[src/rtl/marquee_ctrl.sv]
// marquee_ctrl: two-marker 16-LED marquee sequencer (clk, rst, en, dir in; led, pos_single, pos_triple, state, hit out)
module marquee_ctrl #(
  parameter int FAST_DIV    = 2**23,
  parameter int SLOW_DIV    = 2**26,
  parameter int FLASH_TICKS = 4
) (
  input  logic        clk,
  input  logic        rst,
  input  logic        en,
  input  logic        dir,
  output logic [15:0] led,
  output logic [3:0]  pos_single,
  output logic [3:0]  pos_triple,
  output logic [1:0]  state,
  output logic        hit
);
  localparam int FW = $clog2(FAST_DIV);
  localparam int SW = $clog2(SLOW_DIV);
  localparam int CW = $clog2(FLASH_TICKS + 1);
  typedef enum logic [1:0] {IDLE, RUN, HOLD, FLASH} state_t;
  state_t          state_q, state_d;
  logic [FW-1:0]   fast_q, fast_d;
  logic [SW-1:0]   slow_q, slow_d;
  logic [CW-1:0]   cnt_q, cnt_d;
  logic [3:0]      pos_single_q, pos_single_d, pos_triple_q, pos_triple_d, diff, delta;
  logic            phase_q, phase_d, hit_q, hit_d, overlap_prev_q;
  logic            tick_fast, tick_slow, step_s, step_t, overlap, rise;
  assign tick_fast = fast_q == FW'(FAST_DIV - 1);
  assign tick_slow = slow_q == SW'(SLOW_DIV - 1);
  assign step_s    = dir ? tick_slow : tick_fast;
  assign step_t    = dir ? tick_fast : tick_slow;
  assign delta     = dir ? 4'd1 : 4'd15;
  assign diff      = pos_single_q - pos_triple_q;
  assign overlap   = diff == 4'd0 || diff == 4'd1 || diff == 4'd15;
  assign rise      = overlap && !overlap_prev_q;
  always_ff @(posedge clk) begin
    if (rst) begin
      state_q        <= IDLE;
      fast_q         <= '0;
      slow_q         <= '0;
      cnt_q          <= '0;
      phase_q        <= 1'b0;
      hit_q          <= 1'b0;
      overlap_prev_q <= 1'b1;
      pos_single_q   <= 4'd15;
      pos_triple_q   <= 4'd14;
    end else begin
      state_q        <= state_d;
      fast_q         <= fast_d;
      slow_q         <= slow_d;
      cnt_q          <= cnt_d;
      phase_q        <= phase_d;
      hit_q          <= hit_d;
      overlap_prev_q <= overlap;
      pos_single_q   <= pos_single_d;
      pos_triple_q   <= pos_triple_d;
    end
  end
  always_comb begin
    fast_d       = tick_fast ? '0 : fast_q + 1'b1;
    slow_d       = tick_slow ? '0 : slow_q + 1'b1;
    state_d      = state_q;
    pos_single_d = pos_single_q;
    pos_triple_d = pos_triple_q;
    cnt_d        = cnt_q;
    phase_d      = phase_q;
    hit_d        = 1'b0;
    case (state_q)
      IDLE, HOLD: state_d = en ? RUN : state_q;
      RUN:
        if (rise) begin
          state_d = FLASH;
          hit_d   = 1'b1;
          phase_d = 1'b1;
          cnt_d   = '0;
        end else begin
          pos_single_d = step_s ? pos_single_q + delta : pos_single_q;
          pos_triple_d = step_t ? pos_triple_q + delta : pos_triple_q;
          state_d      = en ? RUN : HOLD;
        end
      FLASH:
        if (tick_slow) begin
          phase_d = !phase_q;
          cnt_d   = cnt_q + 1'b1;
          if (cnt_q == CW'(FLASH_TICKS - 1)) state_d = en ? RUN : HOLD;
        end
      default: state_d = IDLE;
    endcase
  end
  always_comb begin
    led = state_q == FLASH ? {16{phase_q}} :
          (16'd1 << pos_single_q) | (16'd1 << pos_triple_q) |
          (16'd1 << (pos_triple_q + 4'd1)) | (16'd1 << (pos_triple_q - 4'd1));
  end
  assign pos_single = pos_single_q;
  assign pos_triple = pos_triple_q;
  assign state      = state_q;
  assign hit        = hit_q;
endmodule
[config.mk]
export PLATFORM = asap7
export DESIGN_NAME = marquee_ctrl
export DESIGN_NICKNAME = d
export VERILOG_FILES = /design/src/rtl/marquee_ctrl.sv
export SDC_FILE = /design/constraint.sdc
export NUM_CORES = 1
export LEC_CHECK = 0
export ABC_AREA = 1
export ABC_CLOCK_PERIOD_IN_PS = 240
export BUFFER_PORTS_ARGS = -buffer_cell BUFx4_ASAP7_75t_R
export CORE_UTILIZATION = 53
export CORNER = BC
export DETAILED_ROUTE_END_ITERATION = 8
export PLACE_DENSITY = 0.78
export SLEW_MARGIN = 0
export SYNTH_ARGS = -nofsm -noshare
export SYNTH_HDL_FRONTEND = slang
export SYNTH_SLANG_ARGS = --single-unit
[constraint.sdc]
# times in ps, capacitances in fF
create_clock -name clk -period 240 [get_ports clk]
set_input_delay 36 -clock clk [delete_from_list [all_inputs] [get_ports clk]]
set_output_delay 36 -clock clk [all_outputs]
set_load 0.5 [all_outputs]
; ---- Word-level counts from Yosys, hierarchy flattened
; Cells that the tools add are included.
[word_totals]
ff_bits = 65
input_bits = 4
elab_cells = 71
[classes]
n_addsub = 8
eq_ne = 12
n_shift = 4
mux = 17
bitwise_logic = 5
n_reduce_logical = 16
[op_table]
columns = operator, count
row1 = << shifter 1 x 4 -> 16 bit (first input constant), 4
row2 = bitwise OR 16 bit, 3
row3 = adder 26 x 1 -> 26 bit (second input constant), 1
row4 = equality test 26 bit (second input constant), 1
row5 = adder 23 x 1 -> 23 bit (second input constant), 1
row6 = equality test 23 bit (second input constant), 1
row7 = two-way mux 16 bit, 1
row8 = AND reduction 3 bit, 4
row9 = two-way mux 2 bit, 5
row10 = adder 4 bit, 2
row11 = != test 2 bit (second input constant), 4
row12 = OR reduction 2 bit, 4
row13 = two-way mux 3 bit, 2
row14 = one-hot mux 2 bit (3 select lines), 1
row15 = one-hot mux 3 bit (2 select lines), 1
row16 = two-way mux 1 bit, 5
row17 = adder 4 x 1 -> 4 bit (second input constant), 1
row18 = equality test 2 bit (second input constant), 2
row19 = equality test 4 x 1 -> 1 bit (second input constant), 1
row20 = equality test 4 bit (second input constant), 1
row21 = logical NOT 4 bit, 1
row22 = two-way mux 4 bit, 1
row23 = subtractor 4 x 1 -> 4 bit (second input constant), 1
row24 = subtractor 4 bit, 1
row25 = 10 further kinds, 13

; ---- Depth between registers and ports, before layout
; Gate-level depths: netlist of the first run.
[depth]
word_depth = 7
depth_mapped = 13

; ---- Worst setup path before layout of the first run
; OpenSTA, ideal clock, no wires.
[synth_path]
path_kind = flip-flop to flip-flop
startpoint = register pos_triple_q[0], in the netlist pos_triple[0]
endpoint = register phase_q
setup_time_ps = 14.0
t_arrival_ps = 242.9
required_ps = 226.0
setup_slack_ps = -16.9
path_stages_with_launch = 14
n_path_buf = 0
synth_period_minus_slack_ps = 256.9
cell_sequence = DFFHQNx1 > INVx3 > NAND2x2 > FAx1 > INVx1 > OA21x2 > NAND2x1 > INVx1 > OAI21x1 > AOI21x1 > AOI21x1 > INVx3 > NAND2x1 > AOI21x1
[synth_via]
elab_chain_len = 7
elab_cells_between_ends = 9
cone_classes = 1 x add/sub / 3 x eq/ne / 5 x reduce/logical
[synth_rtl]
columns = element, line
row1 = start: declaration, 25  ; logic [3:0] pos_single_q, pos_single_d, pos_triple_q, pos_triple_d, diff, delta;
row2 = start signal: assignment, 56  ; pos_triple_q <= pos_triple_d;
row3 = subtractor 4 bit *, 33  ; assign diff = pos_single_q - pos_triple_q;
row4 = equality test 4 x 1 -> 1 bit / logical NOT 4 bit (equally long branches), 34  ; assign overlap = diff == 4'd0 || diff == 4'd1 || diff == 4'd15;
row5 = logical OR 1 bit, 34
row6 = logical OR 1 bit *, 34
row7 = logical AND 1 bit *, 35  ; assign rise = overlap && !overlap_prev_q;
row8 = != test 2 bit (no source line) *, n/a
row9 = AND reduction 3 bit (no source line) *, n/a
row10 = end signal: assignment, 52  ; phase_q <= phase_d;
row11 = end: declaration, 26  ; logic phase_q, phase_d, hit_q, hit_d, overlap_prev_q;
; Mark *: on every way between the ends. The rest lies on a longest branch, timed or not.
; A chain may end at the register's enable or synchronous reset.

; ---- Final worst setup path of the first run
[layout_path]
startpoint = register pos_triple_q[3], in the netlist pos_triple[3]
endpoint = output led[15]
[layout_via]
elab_chain_len = 5
elab_cells_between_ends = 9
cone_classes = 2 x add/sub / 3 x shift / 1 x mux / 3 x bitwise
[layout_rtl]
columns = element, line
row1 = adder 4 x 1 -> 4 bit / << shifter 1 x 4 -> 16 bit (equally long branches), "93, 92"
row2 = << shifter 1 x 4 -> 16 bit / bitwise OR 16 bit (equally long branches), "93, 92"
row3 = bitwise OR 16 bit, 92  ; (16'd1 << pos_single_q) | (16'd1 << pos_triple_q) |
row4 = bitwise OR 16 bit *, 93  ; (16'd1 << (pos_triple_q + 4'd1)) | (16'd1 << (pos_triple_q - 4'd1));
row5 = two-way mux 16 bit *, 91  ; led = state_q == FLASH ? {16{phase_q}} :
row6 = end: declaration, 11  ; output logic [15:0] led,
; Marks and branches as above.

==> impl_metrics.py, run 1 <==
metrics = {
    "timing": {
        "fin_worst_skew_ps": 3.45,
        "fin_tns_setup_ps": -244,
        "drv_slew": 0,
        "final_hold_viol_count": 0,
        "setup_viol": 25,
        "tightestPinTransition_ps": 77.3,
        "post-route-period-util": 1.06,
        "fmax_mhz": 3920,
        "fin_ws_ps": -15.0,
        "min_period_ps": 255,
        "rsz0062_at_grt": "yes",
        "relSlewSlack": 0.758,
    },
    "worst_setup_path": {
        "crit_fanout": 8,
        "critPathArrivalTime_ps": 219,
        "critPathLaunchType": "flop",
        "critical_path_class": "reg2out",
        "endpoint_kind": "primary output",
        "worstPathRequired_ps": 204,
    },
    "logic_synthesis": {
        "synth_nets": 524,
        "syn_avg_cell_area_um2": 0.120,
        "synth.most_common_cell": "NOR2x1",
        "synth_cell_types": 35,
        "synthTopCellsByCount": "NOR2x1, INVx1, DFFHQNx1",
        "synth.top_cell.area_share": 0.305,
        "synth_area_leaders": "DFFHQNx1, NOR2x1, NAND2x1",
        "yosysWarnings": 1,
        "seq_area_frac_synth": 0.305,
        "async_flop_share": 0,
        "postSynthCellCount": 518,
        "post_synth_instance_area_um2": 62.1,
        "synth_ff_type": "DFFHQNx1",
        "ys_seq_elements": 65,
        "synth_largest_area_cell": "DFFHQNx1",
    },
    "min_path": {
        "hold_class": "in2reg",
    },
    "power_and_ir_drop": {
        "vdd_ir_drop_max_mv": 6.54,
        "powerDensity_mw_per_mm2": 10800,
        "p_leak_nw": 57.2,
    },
    "route": {
        "dr.pass1.iters": 3,
        "drc": 0,
        "wl_um": 1150,
        "routedWlPerCell_um": 1.66,
        "vias": 4514,
        "drt_iter0_drc": 94,
        "avgViaCountPerCell": 6.53,
        "detail-route-antenna-nets": 0,
    },
    "floorplanning": {
        "rows": 39,
        "die_h_um": 12.8,
        "die_width_um": 12.8,
        "ios": 31,
        "start_util": 0.546,
        "core_um2": 114,
        "die_area_um2": 165,
    },
    "cells_and_area": {
        "num_antenna_cells": 0,
        "drive_above_1_share": 0.362,
        "syn2layout_area_growth_pct": 23.2,
        "postLayoutCoreUtil": 0.673,
        "nets": 615,
    },
    "cts": {
        "root_buffer": "BUFx4",
        "cts_tree": "done",
        "clock_latency_ps": 47,
        "cts_max_level": 3,
        "clockBufferDepth": 2,
        "numCtsBuffers": 9,
        "clkTransAtPathRegs_ps": 17,
        "clock-sinks": 65,
    },
    "flow_run": {
        "max_cap_violations": 0,
    },
    "global_route": {
        "track_usage": 0.0866,
        "grt_pass1_wl_um": 1890,
        "use_m3": 0.177,
        "grt_pass1_vias": 4331,
        "busiest_layer": "M2",
        "grt_start_max_net_pins": 20,
        "grt_use_m2": 0.188,
        "m4_usage": 0.0321,
        "grt.overflow.total": 0,
    },
    "run_status": {
        "violations": "negative setup slack",
        "status": "complete, but fails checks",
    },
    "placement": {
        "io_buffers": 30,
        "hpwl_um": 801,
        "gp_congestion": 0.527,
    },
}
## logic make-up after synthesis
| kind of cell | share of synthesized area |
|---|---|
| AND/OR/NAND/NOR | 0.378 |
| buffers and inverters | 0.0847 |
| flip-flops | 0.305 |
| XOR/XNOR | 0.0521 |
| AO/OA/AOI/OAI | 0.173 |
| adder cells (fa/ha/maj) | 0.00657 |
## worst paths after layout
kind,depth (start not counted),to,start,slack [ps]
setup / recovery,6,led[15],pos_triple[3],-15
hold / removal,2,pos_triple[0],rst,10
hold reg to reg,1,slow_q[25],slow_q[25],40
setup reg to reg,13,pos_triple[3],pos_single[0],-15
## per-layer routing
metal	wire (um)	share of wire	vias to the layer above
M1	-	-	1852
M2	422	0.37	2405
M3	585	0.51	218
M4	111	0.097	37
M5	30	0.026	2
M6	0	0	0
M7	0	0	-
## timing repair
action	in CTS	in global routing
setup endpoints to repair	26	30
setup buffers	27	13
endpoints found under the hold margin	1	0
cloned	1	0
gates resized for setup	40	20
hold buffers	1	0
pin swaps	11	17
## cells in the final DEF (no fill, tap or decap), types with 8 or more instances in the layout
| cell | synthesis | layout |
|---|---|---|
| NOR2x1 | 69 | 68 |
| DFFHQNx1 | 65 | 63 |
| INVx1 | 66 | 58 |
| NAND2x1 | 54 | 51 |
| BUFx3 | 7 | 51 |
| AND3x1 | 44 | 41 |
| OAI21x1 | 32 | 32 |
| BUFx4 | 0 | 26 |
| OA21x2 | 23 | 23 |
| OR4x1 | 19 | 19 |
| BUFx4f | 2 | 18 |
| AO21x1 | 17 | 17 |
| AOI21x1 | 16 | 16 |
| BUFx6f | 2 | 16 |
| AND2x2 | 13 | 11 |
| XOR2x2 | 11 | 11 |
| INVx2 | 3 | 10 |
| NAND3x1 | 15 | 9 |
| NAND2x2 | 5 | 8 |
## sequential cells by signal (all words and copies together) (netlist names)
signal and count:
pos_single 4, state 2, overlap_prev_q 1, fast_q 23, pos_triple 4, hit 1, cnt_q 3, phase_q 1
slow_q 26
## stage by stage
step | instances | power, W | hold slack (ps) | instance area, um^2 | worst slack (ps)
floorplan | 518 | 0.000474 | 32.1 | 63.0 | -16.8
global placement | 636 | 0.000483 | 38.3 | 69.3 | -7.28
detailed placement | 636 | 0.000484 | 39.6 | 69.3 | -12.4
CTS | 679 | 0.000828 | 8.07 | 75.0 | -13.4
global route | 691 | 0.000844 | 7.89 | 76.5 | -23.9
finish | 691 | 0.000825 | 9.57 | 76.5 | -15.0
## critical path, cell delays in order (launching register included)
cell      delay, ps
DFFHQNx2         51
BUFx4f           22
OR4x1            29
AND2x2           18
OA211x2          26
OAI21x1          10
BUFx4f           15
## power by group
part | total, W | internal (W) | leakage [nW] | switching [W]
combinational | 0.0000568 | 0.0000244 | 45.1 | 0.0000323
sequential | 0.000415 | 0.000411 | 10.4 | 0.00000393
clock | 0.000353 | 0.000207 | 1.67 | 0.000146
## layout make-up
class | count | area [um^2]
multi-input cells | 359 | 39.3
well taps | 78 | 2.27
inverters | 73 | 3.53
clock buffers | 15 | 2.01
repair buffers | 101 | 10.4
flip-flops and latches | 65 | 19.0
fillers | 554 | 37.2
Power figures use the tool's default switching activity.
==> run 2: changes to the inputs <==
Settings changed: ABC_AREA 1 to not set.
==> impl_metrics.py, run 2 <==
metrics = {
    "route": {
        "avgViaCountPerCell": 7.13,
        "detail-route-antenna-nets": 0,
        "drc": 0,
        "vias": 4302,
        "wl_um": 1100,
        "routedWlPerCell_um": 1.82,
        "drt_iter0_drc": 78,
        "dr.pass1.iters": 4,
    },
    "global_route": {
        "track_usage": 0.0883,
        "grt_pass1_wl_um": 1770,
        "busiest_layer": "M3",
        "grt_start_max_net_pins": 24,
        "m4_usage": 0.0238,
        "grt_use_m2": 0.188,
        "use_m3": 0.192,
        "grt_pass1_vias": 4046,
        "grt.overflow.total": 0,
    },
    "power_and_ir_drop": {
        "vdd_ir_drop_max_mv": 3.18,
        "power.switching_w": 0.000175,
        "powerDensity_mw_per_mm2": 11100,
        "p_comb_frac": 0.078,
        "p_int_w": 0.000591,
        "total_power_w": 0.000766,
        "p_leak_nw": 54.9,
        "pwr-share-clk": 0.384,
        "switching_share": 0.229,
        "power.share.sequential": 0.538,
    },
    "cells_and_area": {
        "largest_register_ffs": 26,
        "fin_area_um2": 68.8,
        "regMostFlops": "slow_q",
        "syn2layout_area_growth_pct": 24.6,
        "nets": 530,
        "fin_cells": 603,
        "drive_above_1_share": 0.463,
        "largestRegisters": "slow_q: 26 flops, fast_q: 23 flops",
        "layout_commonest_cell": "DFFHQNx1",
        "layout.cells.most_common_list": "DFFHQNx1, BUFx3, NAND2x1",
        "fillers": 494,
        "num_antenna_cells": 0,
    },
    "cts": {
        "cts_tree": "done",
        "cts_max_level": 3,
        "clkTransAtPathRegs_ps": 23,
        "clock_latency_ps": 45,
        "holdBufCountCts": 0,
        "root_buffer": "BUFx2",
        "clock-sinks": 65,
        "clockBufferDepth": 2,
        "numCtsBuffers": 9,
    },
    "floorplanning": {
        "start_util": 0.545,
        "rows": 37,
        "die_width_um": 12.2,
        "core_um2": 101,
        "die_area_um2": 149,
        "die_h_um": 12.2,
        "ios": 31,
    },
    "timing": {
        "final_hold_viol_count": 0,
        "relSlewSlack": 0.765,
        "rsz0062_at_grt": "yes",
        "setup_viol": 11,
        "tightestPinTransition_ps": 75.3,
        "drv_slew": 0,
        "fmax_mhz": 4100,
        "min_period_ps": 244,
        "fin_ws_ps": -3.70,
        "post-route-period-util": 1.02,
        "hold_slack_ps": 7.29,
        "fin_worst_skew_ps": 3.59,
    },
    "logic_synthesis": {
        "postSynthCellCount": 433,
        "synth.most_common_cell": "DFFHQNx1",
        "seq_area_frac_synth": 0.343,
        "yosysWarnings": 1,
        "synth_cell_types": 43,
        "synth_ff_type": "DFFHQNx1",
        "synth.top_cell.area_share": 0.343,
        "async_flop_share": 0,
        "synthTopCellsByCount": "DFFHQNx1, NAND2x1, AND3x1",
        "post_synth_instance_area_um2": 55.2,
        "ys_seq_elements": 65,
        "synth_area_leaders": "DFFHQNx1, NAND2x1, AND3x1",
        "synth_nets": 439,
        "syn_avg_cell_area_um2": 0.128,
        "synth_largest_area_cell": "DFFHQNx1",
    },
    "run_status": {
        "violations": "negative setup slack",
        "status": "complete, but fails checks",
    },
    "min_path": {
        "hold_class": "in2reg",
    },
    "placement": {
        "hpwl_um": 737,
        "gp_congestion": 0.584,
        "postPlaceCellArea_um2": 61.9,
        "place_ws_ps": -8.31,
        "dpl.cell_count": 548,
        "io_buffers": 30,
    },
    "worst_setup_path": {
        "critical_path_class": "reg2reg",
        "reg2reg_depth": 9,
        "critPathLaunchType": "flop",
        "worstPathRequired_ps": 278,
        "startpoint": "pos_single[1]",
        "endpoint_kind": "flop",
        "reg2reg_slack_ps": -4,
        "crit_fanout": 8,
        "critPathArrivalTime_ps": 282,
        "crit_end": "cnt_q[1]",
        "worstReg2RegEnd": "cnt_q[1]",
        "rr_startpoint": "pos_single[1]",
    },
    "flow_run": {
        "max_cap_violations": 0,
    },
}
==> run 2: per-stage QoR <==
step / utilization / TNS, ps
3_5_place_dp: 0.610 / -28.6
3_3_place_gp: 0.610 / -5.01
4_1_cts: 0.657 / 0
2_1_floorplan: - / -15.3
6_report: 0.679 / -18.5
5_1_grt: 0.679 / -127
==> run 2: layout make-up <==
type | instances | area, um^2 | share of cell area
Timing Repair Buffer | 107 | 11.1 | 0.161
Clock buffer | 16 | 1.66 | 0.0242
Inverter | 21 | 1.05 | 0.0153
Tap cell | 74 | 2.16 | 0.0314
Sequential cell | 65 | 19.0 | 0.276
Multi-Input combinational cell | 320 | 33.9 | 0.492
==> run 2: critical path, cell delays in order, from the launching register on <==
cell      delay (ps)
DFFHQNx1          46
BUFx3             17
INVx3              6
FAx1              17
XNOR2x2           26
XNOR2x2           28
AND4x1            19
NAND3x1           23
AO21x2            32
AO21x2            19
==> run 2: kinds of logic after synthesis <==
group                    Yosys count  synth area share
XOR/XNOR                          15            0.0436
AND/OR/NAND/NOR                  223             0.378
buffers and inverters             48            0.0554
AO/OA/AOI/OAI                     80             0.172
adder cells (fa/ha/maj)            2           0.00739
flip-flops                        65             0.343
==> run 2: power groups by stage <==
stage	registers (W)	logic [W]	clock network, W
finish	0.000412	0.0000600	0.000294
detailed placement	0.000430	0.0000553	0
floorplan	0.000431	0.0000400	0
CTS	0.000412	0.0000578	0.000296
global placement	0.000430	0.0000546	0
global route	0.000412	0.0000625	0.000310
==> run 2: repair_timing <==
item | in CTS | in global routing
pin swaps | 9 | 19
setup endpoints to repair | 21 | 33
setup buffers | 25 | 15
cloned | 0 | 0
gates resized for setup | 27 | 27
==> run 2: routing by layer <==
layer  part of all wire  routed length [um]  up-vias
M1                    -                   -     1727
M7                    0                   0        -
M5                0.018                  20        0
M2                 0.37                 409     2316
M3                 0.53                 576      234
M4                0.081                  89       25
M6                    0                   0        0
==> run 2: worst min-delay path by stage <==
stage / startpoint / endpoint / slack (ps) / depth (start not counted)
detailed placement: slow_q[4] / slow_q[4] / 45 / 2
finish: en / state[0] / 7 / 3
global placement: slow_q[4] / slow_q[4] / 45 / 2
floorplan: en / state[0] / 38 / 2
global route: en / state[0] / 4 / 3
CTS: en / state[0] / 6 / 3
==> run 3: changes to the inputs <==
Settings changed: ABC_CLOCK_PERIOD_IN_PS 240 to 275, CORE_UTILIZATION 53 to 61, PLACE_DENSITY 0.78 to 0.84.
Clock period 240 ps to 275 ps, I/O delays scaled along.
==> impl_metrics.py, run 3 (synthesized netlist as in run 2, its figures left out) <==
metrics = {
    "route": {
        "detail-route-antenna-nets": 0,
        "wl_m2_um": 368,
        "wl_um": 985,
        "routed.top_layer": "M5",
        "m3RoutedLength_um": 511,
        "dr.pass1.iters": 5,
        "drt_iter0_drc": 93,
        "m4_length_um": 79,
        "avgViaCountPerCell": 7.47,
        "drc": 0,
        "vias": 4048,
        "routedWlPerCell_um": 1.82,
    },
    "cells_and_area": {
        "regMostFlops": "slow_q",
        "layout_commonest_cell": "DFFHQNx1",
        "nets": 475,
        "layout.cells.most_common_list": "DFFHQNx1, NAND2x1, AND3x1",
        "drive_above_1_share": 0.371,
        "num_antenna_cells": 0,
        "largestRegisters": "slow_q: 26 flops, fast_q: 23 flops",
        "syn2layout_area_growth_pct": 12.4,
        "largest_register_ffs": 26,
    },
    "worst_setup_path": {
        "worstPathRequired_ps": 234,
        "path_cells": "BUFx3 > AND2x2 > AO21x1 > AO221x1 > AND2x2 > BUFx4",
        "reg2reg_slack_ps": 15,
        "cpPeakStageDelay_ps": 53,
        "worstReg2RegEnd": "phase_q",
        "critPathLaunchType": "flop",
        "rr_startpoint": "slow_q[2]",
        "reg2reg_depth": 6,
        "endpoint_kind": "primary output",
        "critPathArrivalTime_ps": 225,
        "critical_path_class": "reg2out",
        "slowest_stage": "DFFHQNx1",
        "critPathMostFrequentCell": "AND2x2",
        "crit_fanout": 16,
    },
    "cts": {
        "clkTransAtPathRegs_ps": 27,
        "root_buffer": "BUFx2",
        "clock_latency_ps": 46,
        "clockBufferDepth": 2,
        "clock-sinks": 65,
        "holdBufCountCts": 0,
        "cts_tree": "done",
        "cts_max_level": 3,
        "numCtsBuffers": 9,
    },
    "timing": {
        "min_period_ps": 266,
        "rsz0062_at_grt": "no",
        "post-route-period-util": 0.967,
        "relSlewSlack": 0.767,
        "final_hold_viol_count": 0,
        "fmax_mhz": 3760,
        "tightestPinTransition_ps": 74.7,
        "fin_tns_setup_ps": 0,
        "setup_viol": 0,
        "fin_worst_skew_ps": 4.54,
        "drv_slew": 0,
    },
    "floorplanning": {
        "start_util": 0.637,
        "die_area_um2": 133,
        "core_um2": 86.8,
        "die_width_um": 11.5,
        "die_h_um": 11.5,
        "ios": 31,
        "rows": 34,
    },
    "global_route": {
        "grt_pass1_vias": 3693,
        "grt.overflow.total": 0,
        "grt_pass1_wl_um": 1610,
        "track_usage": 0.0897,
        "grt_start_max_net_pins": 23,
    },
    "power_and_ir_drop": {
        "powerDensity_mw_per_mm2": 11400,
        "total_power_w": 0.000708,
        "power.share.sequential": 0.511,
        "p_int_w": 0.000539,
        "power.switching_w": 0.000168,
        "pwr-share-clk": 0.424,
        "vdd_ir_drop_max_mv": 5.88,
        "p_leak_nw": 44.3,
        "switching_share": 0.238,
        "p_comb_frac": 0.065,
    },
    "min_path": {
        "hp-start": "en",
        "holdPathStages": 3,
        "hold_class": "in2reg",
        "min_to": "state[0]",
    },
    "placement": {
        "io_buffers": 30,
        "gp_congestion": 0.578,
        "hpwl_um": 731,
    },
    "run_status": {
        "status": "completed",
    },
    "flow_run": {
        "max_cap_violations": 0,
    },
}
## run 3: cell types whose count changed in the layout (fill, tap and decap cells not counted), sizes merged
cell  previous run  this run
INV             21        25
BUF            123        64
## run 3: power by group through the flow
stage / clock, W / sequential [W] / combinational [W]
after global placement: 0 / 0.000376 / 0.0000456
after CTS: 0.000301 / 0.000361 / 0.0000462
after floorplan: 0 / 0.000376 / 0.0000349
after global routing: 0.000312 / 0.000362 / 0.0000481
after detailed placement: 0 / 0.000376 / 0.0000461
final: 0.000300 / 0.000362 / 0.0000461
## run 3: how the worst max path moves through the flow
stage                        from  endpoint  slack, ps
global route        pos_triple[2]    led[4]          1
detailed placement      slow_q[2]  cnt_q[1]         18
global placement        slow_q[2]  cnt_q[1]         21
CTS                 pos_triple[1]    led[7]        0.9
finish              pos_triple[2]   led[12]          9
floorplan           pos_single[0]  cnt_q[1]         16
## run 3: critical path: cells and delay by family, from the launching register on
| family | cells | cell delay, ps |
|---|---|---|
| DFF | 1 | 53 |
| AOI/OAI and AO/OA | 2 | 39 |
| buffers and inverters | 2 | 47 |
| and+or+nand+nor | 2 | 35 |
## run 3: per-layer routing
layer | GRT usage | up-vias
M3 | 0.189 | 235
M1 | - | 1617
M7 | 0 | -
M6 | 0 | 0
M2 | 0.200 | 2168
M4 | 0.0215 | 28
M5 | 0.0235 | 0
## run 3: timing repair
item | 4_1_cts | 5_1_grt
endpoints found under the setup margin | 3 | 5
gates resized for setup | 1 | 0
setup buffers | 0 | 3
## run 3: through the flow
stage	utilization	cells	instance area (um^2)	worst slack (ps)	hold WS, ps
finish	0.716	542	62.1	8.96	11.8
global route	0.716	542	62.1	1.32	9.60
global placement	0.690	523	59.8	20.8	44.8
floorplan	-	433	55.2	16.2	42.9
CTS	0.713	539	61.8	0.883	11.1
detailed placement	0.690	523	59.8	18.1	45.0
## run 3: cell type report
class                   instances  area (um^2)
clock buffers                  12         1.65
clock inverters                 4        0.335
fillers                       454         24.7
inverters                      21        0.948
multi-input cells             320         33.2
flip-flops and latches         65         19.0
well taps                      68         1.98
repair buffers                 52         4.99
